**src/rtl/ucie_ctl_tx_fsm.sv**
```systemverilog
// ucie_ctl_tx_fsm: credit-gated transmit control FSM feeding the UCIe TX datapath
module ucie_ctl_tx_fsm #(
  parameter int FLIT_W      = 256,
  parameter int MAX_CREDITS = 8,
  parameter int CREDIT_W    = 4
) (
  input  logic                i_clk,
  input  logic                i_rst,
  input  logic                i_state_request,
  input  logic                i_rx_overflow,
  input  logic                i_credit_return,
  input  logic                i_flit_valid,
  input  logic [FLIT_W-1:0]   i_flit_data,
  output logic                o_flit_ready,
  output logic                o_tx_valid,
  output logic [FLIT_W-1:0]   o_tx_data,
  output logic                o_tx_enable,
  output logic [CREDIT_W-1:0] o_credit_count,
  output logic                o_error
);
  localparam logic [1:0] S_IDLE   = 2'd0;
  localparam logic [1:0] S_ACTIVE = 2'd1;
  localparam logic [1:0] S_DRAIN  = 2'd2;
  localparam logic [1:0] S_ERROR  = 2'd3;
  localparam logic [CREDIT_W-1:0] C_MAX = CREDIT_W'(MAX_CREDITS);
  localparam logic [CREDIT_W-1:0] C_ONE = CREDIT_W'(1);
  logic [1:0]          r_state;
  logic [1:0]          w_next;
  logic [CREDIT_W-1:0] r_credits;
  logic                r_tx_valid;
  logic [FLIT_W-1:0]   r_tx_data;
  logic                w_live;
  logic                w_full;
  logic                w_accept;
  logic                w_over;
  logic                w_err;
  assign w_live         = r_state == S_ACTIVE || r_state == S_DRAIN;
  assign w_full         = r_credits == C_MAX;
  assign o_flit_ready   = r_state == S_ACTIVE && r_credits != '0;
  assign w_accept       = i_flit_valid && o_flit_ready;
  assign w_over         = w_live && i_credit_return && w_full && !w_accept;
  assign w_err          = w_live && (i_rx_overflow || w_over);
  assign o_tx_enable    = w_live;
  assign o_error        = r_state == S_ERROR;
  assign o_tx_valid     = r_tx_valid;
  assign o_tx_data      = r_tx_data;
  assign o_credit_count = r_credits;
  // next state: errors outrank request changes; drain finishes once all credits are home
  always_comb begin
    w_next = r_state == S_IDLE  ? (i_state_request ? S_ACTIVE : S_IDLE) :
             r_state == S_ERROR ? (i_state_request ? S_ERROR : S_IDLE) :
             w_err              ? S_ERROR :
             i_state_request    ? S_ACTIVE :
             r_state == S_ACTIVE ? S_DRAIN :
             w_full             ? S_IDLE : S_DRAIN;
  end
  // state and credit counter; an over-return holds the count, ERROR freezes it
  always_ff @(posedge i_clk or negedge i_rst) begin
    if (!i_rst) begin
      r_state   <= S_IDLE;
      r_credits <= C_MAX;
    end else begin
      r_state <= w_next;
      if (r_state == S_IDLE || w_next == S_IDLE) r_credits <= C_MAX;
      else if (w_accept && !i_credit_return) r_credits <= r_credits - C_ONE;
      else if (w_live && i_credit_return && !w_accept && !w_full) r_credits <= r_credits + C_ONE;
    end
  end
  // one-cycle registered flit strobe; payload holds between accepts
  always_ff @(posedge i_clk or negedge i_rst) begin
    if (!i_rst) begin
      r_tx_valid <= 1'b0;
      r_tx_data  <= '0;
    end else begin
      r_tx_valid <= w_accept;
      if (w_accept) r_tx_data <= i_flit_data;
    end
  end
endmodule

```
**config.mk**
```make
export PLATFORM = asap7
export DESIGN_NAME = ucie_ctl_tx_fsm
export DESIGN_NICKNAME = d
export VERILOG_FILES = /design/src/rtl/ucie_ctl_tx_fsm.sv
export SDC_FILE = /design/constraint.sdc
export NUM_CORES = 1
export LEC_CHECK = 0
export BUFFER_PORTS_ARGS = -buffer_cell BUFx4_ASAP7_75t_R
export CAP_MARGIN = 30
export CORE_ASPECT_RATIO = 1.2
export CORE_UTILIZATION = 50
export CORNER = BC
export CTS_CLUSTER_DIAMETER = 30
export DETAILED_ROUTE_END_ITERATION = 16
export HOLD_SLACK_MARGIN = 12.0
export PLACE_DENSITY = 0.92
export SYNTH_ARGS = -nofsm -noshare
export SYNTH_HDL_FRONTEND = slang
export SYNTH_SLANG_ARGS = --single-unit
```
**constraint.sdc**
```tcl
# times in ps, capacitances in fF
create_clock -name i_clk -period 310 [get_ports i_clk]
set_input_delay 15.5 -clock i_clk [delete_from_list [all_inputs] [get_ports i_clk]]
set_output_delay 15.5 -clock i_clk [all_outputs]
set_load 5 [all_outputs]
```
**Yosys cells after proc, flatten, opt, wreduce, memory -nomap -nowiden**

Index checks and enable logic that the tools add are counted.
W data, S select, Z words.

- Word-level logic and storage cells: 40
- Output and inout bits: 264
- Flip-flop bits (word level): 263
- Input bits: 262

- Equal/unequal tests: 4
- Reductions and logical operators: 19
- Muxes and demuxes: 11
- Add/sub/neg operators: 2

Operator list:

| cell | number |
|---|---|
| $mux W2 | 7 |
| $mux W4 | 3 |
| $logic_and A1 B1 Y1 | 9 |
| $add A4 B1 Y4 const B | 1 |
| $eq A2 B2 Y1 const B | 2 |
| $eq A4 B4 Y1 const B | 1 |
| $logic_not A2 Y1 | 2 |
| $reduce_bool A4 Y1 | 1 |
| $sub A4 B1 Y4 const B | 1 |
| $logic_not A1 Y1 | 3 |
| $logic_or A1 B1 Y1 | 3 |
| $reduce_bool A3 Y1 | 1 |
| $eq A2 B1 Y1 const B | 1 |
| $mux W1 | 1 |

**Logic depth before layout (Yosys ltp)**

Gate-level depths: netlist (run 1).

- Word-level depth: 13
- Mapped depth: 10
- Mapped depth without buffers: 8

**Least setup slack after synthesis (run 1)**

No wires, ideal clock.

- Path kind: flip-flop to flip-flop
- From: register r_credits[0] (netlist: o_credit_count[0])
- To: register r_credits[2] (netlist: o_credit_count[2])
- Period minus slack after synthesis: 253.4 ps
- Buffers on the path: 1
- Data arrival time: 238.8 ps
- Path slack: 56.6 ps
- Stages on the path, launching flop included: 10
- Data required time: 295.4 ps
- Library setup time: 14.6 ps
- Cell sequence: DFFASRHQNx1 -> AND4x1 -> OR4x2 -> BUFx6f -> NOR2x1 -> INVx1 -> FAx1 -> AND3x1 -> OA21x2 -> OA21x2

- Cells in the longest elaborated chain, start to end: 13
- Elaborated cells on any way between the ends: 27
- Those cells by class: 2 x add/sub; 1 x eq/ne; 9 x mux; 15 x reduce/logical

RTL lines:

| element | RTL line | source |
|---|---|---|
| start: declaration | 29 | `logic [CREDIT_W-1:0] r_credits;` |
| start signal: assignment | 65 | `else if (w_accept && !i_credit_return) r_credits <= r_credits - C_ONE;` |
| start signal: assignment | 66 | `else if (w_live && i_credit_return && !w_accept && !w_full) r_credits <= r_credits + C_ONE;` |
| $reduce_bool A4 Y1 | 39 | `assign o_flit_ready = r_state == S_ACTIVE && r_credits != '0;` |
| $logic_and A1 B1 Y1 | 39 |  |
| $logic_and A1 B1 Y1 | 40 | `assign w_accept = i_flit_valid && o_flit_ready;` |
| $logic_not A1 Y1 | 41, 66 |  |
| $logic_and A1 B1 Y1 | 41 | `assign w_over = w_live && i_credit_return && w_full && !w_accept;` |
| $logic_or A1 B1 Y1 | 42 | `assign w_err = w_live && (i_rx_overflow \|\| w_over);` |
| $logic_and A1 B1 Y1 | 42 |  |
| $mux W2 | 52 | `w_err ? S_ERROR :` |
| $mux W2 | 51 | `r_state == S_ERROR ? (i_state_request ? S_ERROR : S_IDLE) :` |
| $mux W2 | 50 | `w_next = r_state == S_IDLE ? (i_state_request ? S_ACTIVE : S_IDLE) :` |
| $logic_not A2 Y1 | 64 | `if (r_state == S_IDLE \|\| w_next == S_IDLE) r_credits <= C_MAX;` |
| $logic_or A1 B1 Y1 | 64 |  |
| $reduce_bool A3 Y1 (no source line) / $mux W4 (equally long branches) | n/a |  |

Several ways; a longest one is shown, not always the timed one. The select of a mux whose other input is x is not followed.
A chain may end at the register's enable or synchronous reset.

**Worst setup path after layout (run 1)**

- From: register r_credits[1] (netlist: o_credit_count[1])
- To: register r_tx_data[8] (netlist: o_tx_data[8])

- Cells in the longest elaborated chain, start to end: 3

RTL lines:

| element | RTL line | source |
|---|---|---|
| $reduce_bool A4 Y1 | 39 |  |
| $logic_and A1 B1 Y1 | 39 |  |
| $logic_and A1 B1 Y1 | 40 |  |
| end signal: assignment | 76 | `if (w_accept) r_tx_data <= i_flit_data;` |
| end: declaration | 31 | `logic [FLIT_W-1:0] r_tx_data;` |

No other way between the ends.

==> results of run 1 <==
-- power by group through the flow --
stage	combinational, W	sequential, W	clock (W)
3_3_place_gp	0.00454	0.00235	0
3_5_place_dp	0.00460	0.00236	0
2_1_floorplan	0.00316	0.00232	0
4_1_cts	0.00505	0.00234	0.00103
6_report	0.00604	0.00242	0.00109
5_1_grt	0.00608	0.00243	0.00110
-- Yosys cell counts --
| master | n |
|---|---|
| NAND2x1 | 2 |
| NAND3x1 | 2 |
| AND4x1 | 2 |
| OR3x1 | 1 |
| NOR2x1 | 4 |
| BUFx6f | 2 |
| OA211x2 | 2 |
| XOR2x2 | 2 |
| FAx1 | 1 |
| DFFASRHQNx1 | 263 |
| AO21x1 | 255 |
| AND3x1 | 6 |
| OA21x2 | 10 |
| NOR3x1 | 2 |
| INVx2 | 1 |
| BUFx3 | 23 |
| OR2x2 | 3 |
| AND2x2 | 256 |
| OR4x2 | 1 |
| BUFx2 | 34 |
| TIEHIx1 | 1 |
| AO221x1 | 2 |
| OA22x2 | 1 |
| INVx1 | 266 |
-- critical path: stages (launching register included) --
cell and delay, ps:
DFFASRHQNx1 56, AND4x1 19, OR4x2 38, BUFx3 30
CKINVDCx8 36, BUFx6f 33, AO21x1 21, BUFx2 14
-- area by class of cell --
type	instances	area, um2	area share [%]
sequential	263	99.7	32.2
tap	146	4.26	1.37
timing repair buffer	1474	125	40.3
multi-input combinational	552	50.0	16.2
clock inverter	1	0.0875	0.0282
inverter	267	12.0	3.86
clock buffer	50	7.32	2.36
tie	263	11.5	3.71
-- layer usage --
layer / GRT usage (%) / part of all wire [%] / vias up
M2: 35.2 / 21 / 10500
M3: 39.7 / 50 / 3389
M7: 0 / 0.46 / -
M5: 8.08 / 9.1 / 42
M1: - / - / 6562
M6: 0 / 0.27 / 26
M4: 8.78 / 19 / 732
-- stage by stage --
| stage | total power, W | cell area, um2 | hold WS (ps) | setup TNS (ps) | setup WS (ps) |
|---|---|---|---|---|---|
| finish | 0.00956 | 310 | -15.6 | -519 | -19.4 |
| global route | 0.00962 | 310 | -19.1 | -65.8 | -8.50 |
| CTS | 0.00842 | 270 | -43.8 | 0 | 11.7 |
| detailed placement | 0.00696 | 232 | 27.3 | 0 | 24.4 |
| global placement | 0.00689 | 232 | 27.4 | 0 | 28.1 |
| floorplan | 0.00548 | 177 | -10.3 | 0 | 56.6 |
-- sequential cells by signal, summed over array words and instances (netlist names) --
signal,count
r_state,2
o_credit_count,4
o_tx_valid,1
o_tx_data,256
-- cells by family after synthesis --
kind of cell,synth area share (%)
AO/OA/AOI/OAI,14.5
XOR/XNOR,0.194
flip-flops,60.2
buffers and inverters,9.96
adder cells (fa/ha/maj),0.123
other,0.0264
AND/OR/NAND/NOR,15.0
-- worst max-delay path by stage --
| stage | startpoint | endpoint | slack (ps) | cells past startpoint |
|---|---|---|---|---|
| final | o_credit_count[1]$_DFFE_PN0P_ | o_tx_data[8]$_DFFE_PN0P_ | -19 | 7 |
| after global routing | r_state[1]$_DFF_PN0_ | o_tx_data[8]$_DFFE_PN0P_ | -9 | 7 |
| after CTS | o_credit_count[0]$_DFFE_PN0P_ | o_tx_data[255]$_DFFE_PN0P_ | 12 | 7 |
| after detailed placement | o_credit_count[0]$_DFFE_PN0P_ | o_tx_data[251]$_DFFE_PN0P_ | 24 | 6 |
| after global placement | o_credit_count[0]$_DFFE_PN0P_ | o_tx_data[242]$_DFFE_PN0P_ | 28 | 6 |
| after floorplan | o_credit_count[0]$_DFFE_PN0P_ | o_credit_count[2]$_DFFE_PN0P_ | 57 | 9 |
-- repair_timing --
| action | in CTS | in global routing |
|---|---|---|
| setup buffers | 0 | 9 |
| gates resized for setup | 0 | 16 |
| hold buffers | 418 | 503 |
| endpoints found under the setup margin | 0 | 141 |
| hold endpoints to repair | 525 | 262 |
==> qor.csv, run 1 <==
stage;metric;value;unit
timing;fin_worst_skew;5.45;ps
synthesis;yosysSeqAreaShare;60.2;%
timing;slew_violations;0;
detailed_routing;wl_per_cell;3.04;um
synthesis;yosysTopAreaCellShare;60.2;%
clock_network;h-tree-depth;1;
detailed_routing;detail-route-antenna-nets;0;
cells_and_area;fin_cells;3016;
clock_network;clockRootBuffer;BUFx4;
detailed_routing;routed_via_density;7.05;
pwr;p_comb_share;63.2;%
detailed_routing;vias;21300;
die;fp.coreArea;327;um2
timing;hold_ws;-15.6;ps
hold_path;worstHoldStart;i_flit_data[251];
critical_path;rr_worst_depth;7;
hold_path;hold_class;input pin to register;
hold_path;whs_endpoint;o_tx_data[251]$_DFFE_PN0P_;
pwr;clock_power_share;11.4;%
timing;fin_crit_sh;106;%
pwr;intPower;0.00573;W
clock_network;clock-sinks;263;
critical_path;startpoint_type;register;
clock_network;insertion_delay;77;ps
detailed_routing;drc_errors;0;
clock_network;clock_path_buffers;3;
timing;setup_violations;74;
pwr;ir_drop;18.5;mV
cells_and_area;post-route-util;94.8;%
synthesis;synth_warnings;1;
cells_and_area;layout_common_cells;934 x BUFx2, 527 x BUFx4, 266 x INVx1;
placement;dp_cells;2032;
synthesis;synth_area_leader_cell;DFFASRHQNx1;
detailed_routing;wl_m4;1770;um
placement;portBuffers;525;
global_routing;grt-ovfl-total;0;
pwr;p_leak;167;nW
timing;relSlewSlack;20.1;%
timing;setup_ws;-19.4;ps
run_status;violations;negative hold slack, negative setup slack;
cells_and_area;nFillCells;601;
global_routing;grtUsageTotal;18.6;%
detailed_routing;m3_length;4560;um
pwr;p_sw_share;40.0;%
detailed_routing;wl_m2;1950;um
pwr;p_sw;0.00383;W
timing;hold_viol;179;
critical_path;timing.rr.end;o_tx_data[8]$_DFFE_PN0P_;
die;dieArea;408;um2
clock_network;cts_tree;done;
critical_path;cp_max_fo;63;
timing;max_freq;3.04;GHz
pwr;power.density;30900;nW/um2
die;die_width;18.6;um
cells_and_area;mostFrequentLayoutCell;BUFx2;
job;max_cap_viol_count;0;
run_status;status;finished, violations left;
critical_path;cp-end-kind;register;
global_routing;grt_max_degree;236;
detailed_routing;dr.first_iter.drc_count;651;
global_routing;grt_pass1_wl;9410;um
critical_path;reg2reg_from;o_credit_count[1]$_DFFE_PN0P_;
detailed_routing;drt_first_pass_iters;4;
synthesis;synth_area_leaders;DFFASRHQNx1 60%, AND2x2 14%, AO21x1 13%, INVx1 7.0%, BUFx2 1.5%;
die;start_util;50.6;%
cells_and_area;diodes;0;
critical_path;worstPathRequired;371;ps
die;die_h;21.9;um
timing;worstMarginPinSlew;256;ps
synthesis;syn_area_per_cell;0.145;um2
timing;period_needed;329;ps
die;ios;526;
synthesis;syn_inst;1142;
cells_and_area;fin_nets;3113;
critical_path;reg2reg_slack;-19;ps
pwr;p_seq_share;25.4;%
cells_and_area;syn2layout_area_growth;87.2;%
die;rows;73;
global_routing;first_global_vias;15600;
placement;gp_congestion;0.588;
synthesis;synth_cell_types;24;
clock_network;clk_pin_slew;13;ps
synthesis;syn_area;165;um2
critical_path;criticalPathCategory;register to register;
hold_path;whs_path_depth;4;
synthesis;synth_seq_cells;263;
cells_and_area;drive_above_1_share;62.8;%
placement;dp_hpwl;3570;um
critical_path;worstPathArrival;390;ps
clock_network;cts_buffers;29;
detailed_routing;drt_wl_total;9180;um
(Power assumes the default switching activity.)
==> run 2, diff against run 1 <==
--- a/config.mk
+++ b/config.mk
@@ -8,12 +8,12 @@
 export BUFFER_PORTS_ARGS = -buffer_cell BUFx4_ASAP7_75t_R
 export CAP_MARGIN = 30
 export CORE_ASPECT_RATIO = 1.2
-export CORE_UTILIZATION = 50
+export CORE_UTILIZATION = 45
 export CORNER = BC
 export CTS_CLUSTER_DIAMETER = 30
 export DETAILED_ROUTE_END_ITERATION = 16
 export HOLD_SLACK_MARGIN = 12.0
-export PLACE_DENSITY = 0.92
+export PLACE_DENSITY = 0.88
 export SYNTH_ARGS = -nofsm -noshare
 export SYNTH_HDL_FRONTEND = slang
 export SYNTH_SLANG_ARGS = --single-unit
==> constraint.sdc (replaced) <==
# times in ps, capacitances in fF
create_clock -name i_clk -period 270 [get_ports i_clk]
set_input_delay 13.5 -clock i_clk [delete_from_list [all_inputs] [get_ports i_clk]]
set_output_delay 13.5 -clock i_clk [all_outputs]
set_load 5 [all_outputs]
==> qor.csv, run 2 (synthesis gave the netlist of run 1 again) <==
stage;metric;value;unit
die;rows;77;
detailed_routing;drt_first_pass_iters;4;
clock_network;clock-sinks;263;
timing;rsz0062_at_grt;false;
timing;relSlewSlack;16.5;%
timing;slew_violations;0;
critical_path;max_stage_delay;55;ps
run_status;status;finished, violations left;
placement;portBuffers;525;
global_routing;grt_use_m4;7.25;%
critical_path;cp_max_fo;94;
clock_network;clock_path_buffers;3;
clock_network;cts_hold_buf;420;
clock_network;cts_setup_buffers;0;
detailed_routing;drc_errors;0;
global_routing;first_global_vias;15500;
global_routing;grt_max_degree;95;
timing;fin_crit_sh;104;%
timing;max_freq;3.56;GHz
critical_path;cp-end-kind;register;
critical_path;startpoint_type;register;
die;ios;526;
pwr;p_leak;163;nW
cells_and_area;drive_above_1_share;62.7;%
clock_network;h-tree-depth;1;
critical_path;worstPathRequired;342;ps
timing;setup_ws;-10.9;ps
critical_path;cp_slowest_cell;DFFASRHQNx1;
cells_and_area;largest_register_ffs;256;
detailed_routing;wl_per_cell;2.60;um
die;fp.coreArea;363;um2
clock_network;clk_pin_slew;14;ps
global_routing;grt_most_used_layer;M3;
cells_and_area;syn2layout_area_growth;86.1;%
cells_and_area;layout_common_cells;932 x BUFx2, 527 x BUFx4, 266 x INVx1;
run_status;violations;negative hold slack, negative setup slack;
global_routing;use_m3;32.5;%
global_routing;use_m2;28.3;%
timing;hold_viol;186;
timing;hold_ws;-22.7;ps
clock_network;insertion_delay;77;ps
detailed_routing;detail-route-antenna-nets;0;
pwr;ir_drop;10.1;mV
critical_path;worstPathArrival;353;ps
die;die_h;23.0;um
die;dieArea;449;um2
detailed_routing;dr.first_iter.drc_count;535;
detailed_routing;drt_wl_total;7850;um
die;die_width;19.5;um
timing;period_needed;281;ps
clock_network;cts_buffers;29;
hold_path;hold_class;input pin to register;
cells_and_area;mostFrequentLayoutCell;BUFx2;
pwr;power;0.0105;W
critical_path;criticalPathCategory;register to register;
clock_network;cts_tree;done;
detailed_routing;vias;19800;
critical_path;worstPathCellList;OR4x2, BUFx6f, AND2x2, AO21x1, BUFx2;
global_routing;grtUsageTotal;15.3;%
cells_and_area;fin_nets;3113;
global_routing;grt_pass1_wl;8680;um
placement;dp_hpwl;3510;um
timing;worstMarginPinSlew;267;ps
timing;setup_violations;28;
global_routing;grt-ovfl-total;0;
pwr;power.density;34300;nW/um2
placement;gp_congestion;0.599;
detailed_routing;routed_via_density;6.56;
job;max_cap_viol_count;0;
clock_network;clockRootBuffer;BUFx4;
die;start_util;45.6;%
timing;fin_worst_skew;5.29;ps
cells_and_area;diodes;0;
==> run 2: cell types whose count changed in the layout (fill, tap and decap cells not counted), sizes merged <==
cell     change
BUF          -4
CKINVDC      -1
INV          +2
==> run 2: stage by stage <==
step	setup WS, ps	cells	utilization (%)	instance area [um2]	TNS [ps]
floorplan	16.6	1404	-	177	0
global placement	35.6	2047	64.3	233	0
detailed placement	37.3	2047	64.3	233	0
CTS	27.3	2515	74.8	271	0
global route	4.38	3021	84.9	308	0
finish	-10.9	3021	84.9	308	-159
==> run 2: area by class of cell <==
class / instances / area, um2
clock buffer: 46 / 7.17
clock inverter: 2 / 0.175
fill: 883 / 54.6
inverter: 267 / 11.7
multi-input combinational: 552 / 49.3
sequential: 263 / 99.7
tap: 154 / 4.49
tie: 263 / 11.5
timing repair buffer: 1474 / 124
==> run 2: worst max-delay path: cells and delay by family, from the launching register on <==
kind / cells / cell delay, ps
AOI/OAI and AO/OA: 1 / 17
buffers and inverters: 2 / 40
DFF: 1 / 55
and+or+nand+nor: 2 / 92
==> run 2: where the power goes <==
| part | leakage [nW] | total, W | internal, W | switching (W) |
|---|---|---|---|---|
| Clock | 6.22 | 0.00123 | 0.000675 | 0.000552 |
| Sequential | 29.9 | 0.00274 | 0.00244 | 0.000301 |
| Combinational | 127 | 0.00659 | 0.00333 | 0.00326 |
==> run 2: path summary, 6_finish.rpt <==
check,endpoint,from,cells past startpoint,slack [ps]
hold / removal,o_tx_data[30]$_DFFE_PN0P_,i_flit_data[30],4,-23
min in group asynchronous,o_tx_data[100]$_DFFE_PN0P_,i_rst,6,14
setup / recovery,o_tx_data[110]$_DFFE_PN0P_,r_state[0]$_DFF_PN0_,5,-11
setup reg to reg,o_tx_data[110]$_DFFE_PN0P_,r_state[0]$_DFF_PN0_,5,-11
max in group asynchronous,o_tx_data[241]$_DFFE_PN0P_,i_rst,6,162
hold reg to reg,o_tx_data[195]$_DFFE_PN0P_,o_tx_data[195]$_DFFE_PN0P_,3,61
==> run 2: layer usage <==
metal  wire, um  vias up
M1            -     6559
M2         1870     9936
M3         4050     2729
M4         1280      557
M5          622       20
M6            4        8
M7           18        -
==> run 3, diff against run 2 <==
--- a/config.mk
+++ b/config.mk
@@ -7,7 +7,7 @@
 export LEC_CHECK = 0
 export BUFFER_PORTS_ARGS = -buffer_cell BUFx4_ASAP7_75t_R
 export CAP_MARGIN = 30
-export CORE_ASPECT_RATIO = 1.2
+export CORE_ASPECT_RATIO = 1.75
 export CORE_UTILIZATION = 45
 export CORNER = BC
 export CTS_CLUSTER_DIAMETER = 30
==> qor.csv, run 3 (synthesis gave the netlist of run 1 again) <==
stage;metric;value;unit
placement;dp_hpwl;3520;um
detailed_routing;drc_errors;0;
clock_network;clk_pin_slew;18;ps
global_routing;grtUsageTotal;15.5;%
critical_path;cp_max_fo;76;
critical_path;worstPathArrival;338;ps
global_routing;use_m3;33.7;%
clock_network;insertion_delay;63;ps
global_routing;grt_use_m4;6.43;%
pwr;power.density;34200;nW/um2
clock_network;h-tree-depth;1;
detailed_routing;detail-route-antenna-nets;0;
die;ios;526;
die;die_width;16.5;um
cells_and_area;largest_register_ffs;256;
critical_path;worstPathRequired;326;ps
clock_network;cts_buffers;13;
timing;setup_violations;40;
timing;tns;-318;ps
critical_path;endpoint;o_tx_data[52]$_DFFE_PN0P_;
critical_path;worstPathCellList;AND4x1, OR4x2, BUFx3, BUFx6f, AND2x2, AO21x1, BUFx2;
hold_path;hold_class;input pin to register;
pwr;p_leak;161;nW
timing;slew_violations;0;
detailed_routing;routed_via_density;6.57;
run_status;violations;negative setup slack;
clock_network;cts_setup_buffers;0;
timing;fin_worst_skew;7.32;ps
placement;dpl_cell_area;234;um2
clock_network;cts_hold_buf;421;
job;max_cap_viol_count;0;
timing;fin_crit_sh;105;%
global_routing;use_m2;29.0;%
placement;gp_congestion;0.577;
critical_path;reg2reg_from;o_credit_count[0]$_DFFE_PN0P_;
detailed_routing;wl_per_cell;2.63;um
pwr;ir_drop;11.3;mV
timing;max_freq;3.54;GHz
die;start_util;45.7;%
die;rows;93;
critical_path;reg2reg_slack;-13;ps
critical_path;rr_worst_depth;7;
die;fp.coreArea;362;um2
timing;hold_viol;0;
timing;setup_ws;-12.7;ps
critical_path;max_stage_delay;46;ps
detailed_routing;dr.first_iter.drc_count;516;
global_routing;grt_most_used_layer;M3;
timing;worstMarginPinSlew;217;ps
global_routing;grt-ovfl-total;0;
detailed_routing;drt_first_pass_iters;4;
timing;rsz0062_at_grt;false;
cells_and_area;fin_nets;3101;
clock_network;clockRootBuffer;BUFx8;
critical_path;cp-end-kind;register;
critical_path;startpoint_type;register;
cells_and_area;diodes;0;
critical_path;cp_slowest_cell;DFFASRHQNx1;
timing;relSlewSlack;32.1;%
global_routing;grt_max_degree;77;
run_status;status;finished, violations left;
cells_and_area;layout_common_cells;927 x BUFx2, 524 x BUFx4, 266 x INVx1;
critical_path;critical_path.startpoint;o_credit_count[0]$_DFFE_PN0P_;
die;die_h;27.4;um
placement;dp_cells;2083;
clock_network;post_cts_resized;0;
die;dieArea;451;um2
cells_and_area;syn2layout_area_growth;85.0;%
timing;period_needed;283;ps
cells_and_area;finish.instance_area;306;um2
global_routing;grt_pass1_wl;8770;um
clock_network;clock_path_buffers;3;
detailed_routing;vias;19900;
global_routing;first_global_vias;15400;
cells_and_area;drive_above_1_share;62.4;%
critical_path;timing.rr.end;o_tx_data[52]$_DFFE_PN0P_;
clock_network;cts_tree;done;
clock_network;clock-sinks;263;
detailed_routing;drt_wl_total;7950;um
cells_and_area;mostFrequentLayoutCell;BUFx2;
critical_path;criticalPathCategory;register to register;
cells_and_area;fin_cells;3027;
placement;portBuffers;525;
run 3: cell count changes in the layout (fill, tap and decap cells not counted), moves of 2 or more:
cell / previous run / this run
BUFx3: 16 / 18
BUFx8: 36 / 5
BUFx2: 932 / 927
BUFx4: 527 / 524
BUFx6f: 6 / 9
BUFx16f: 0 / 10
run 3: stage by stage:
| stage | util, % | total power (W) | hold slack [ps] | setup WS, ps |
|---|---|---|---|---|
| 2_1_floorplan | - | 0.00630 | -12.3 | 16.6 |
| 3_3_place_gp | 64.7 | 0.00792 | 27.1 | 45.7 |
| 3_5_place_dp | 64.7 | 0.00800 | 26.3 | 40.2 |
| 4_1_cts | 74.4 | 0.00947 | -32.4 | 31.9 |
| 5_1_grt | 84.5 | 0.0106 | 1.47 | 1.54 |
| 6_report | 84.5 | 0.0105 | 1.54 | -12.7 |
run 3: how the worst min path moves through the flow:
stage / startpoint / end / slack, ps / depth (start not counted)
finish: i_flit_data[64] / o_tx_data[64]$_DFFE_PN0P_ / 2 / 5
global route: i_flit_data[83] / o_tx_data[83]$_DFFE_PN0P_ / 1 / 5
CTS: i_flit_data[60] / o_tx_data[60]$_DFFE_PN0P_ / -32 / 2
detailed placement: i_rst / o_tx_data[105]$_DFFE_PN0P_ / 26 / 1
global placement: i_rst / o_tx_data[105]$_DFFE_PN0P_ / 27 / 1
floorplan: i_rst / o_credit_count[3]$_DFFE_PN1P_ / -12 / 0
run 3: layout make-up:
type                    instances  area, um2
clock buffers                  17       4.39
flip-flops and latches        263       99.7
repair buffers               1478        124
inverters                     267       11.7
fillers                       891       55.9
clock inverters                 1     0.0729
well taps                     186       5.42
tie cells                     263       11.5
multi-input cells             552       49.3
run 3: where the power goes:
part | total, W | switching (W) | internal [W]
registers | 0.00274 | 0.000313 | 0.00243
logic | 0.00679 | 0.00333 | 0.00345
clock network | 0.000945 | 0.000491 | 0.000454
run 3: critical path: cells and delay by family (launching register included):
kind                   cells  cell delay (ps)
buffers and inverters      3               57
AND/OR/NAND/NOR            3               94
flip-flops                 1               46
AO/OA/AOI/OAI              1               18
run 3: metal layers:
metal  vias to the layer above  wire length, um  share of wire [%]
M1                        6521                -                  -
M2                       10100             1910                 24
M3                        2797             4000                 50
M4                         477             1440                 18
M5                           4              589                7.4
M6                           2                1              0.013
M7                           -                9               0.11
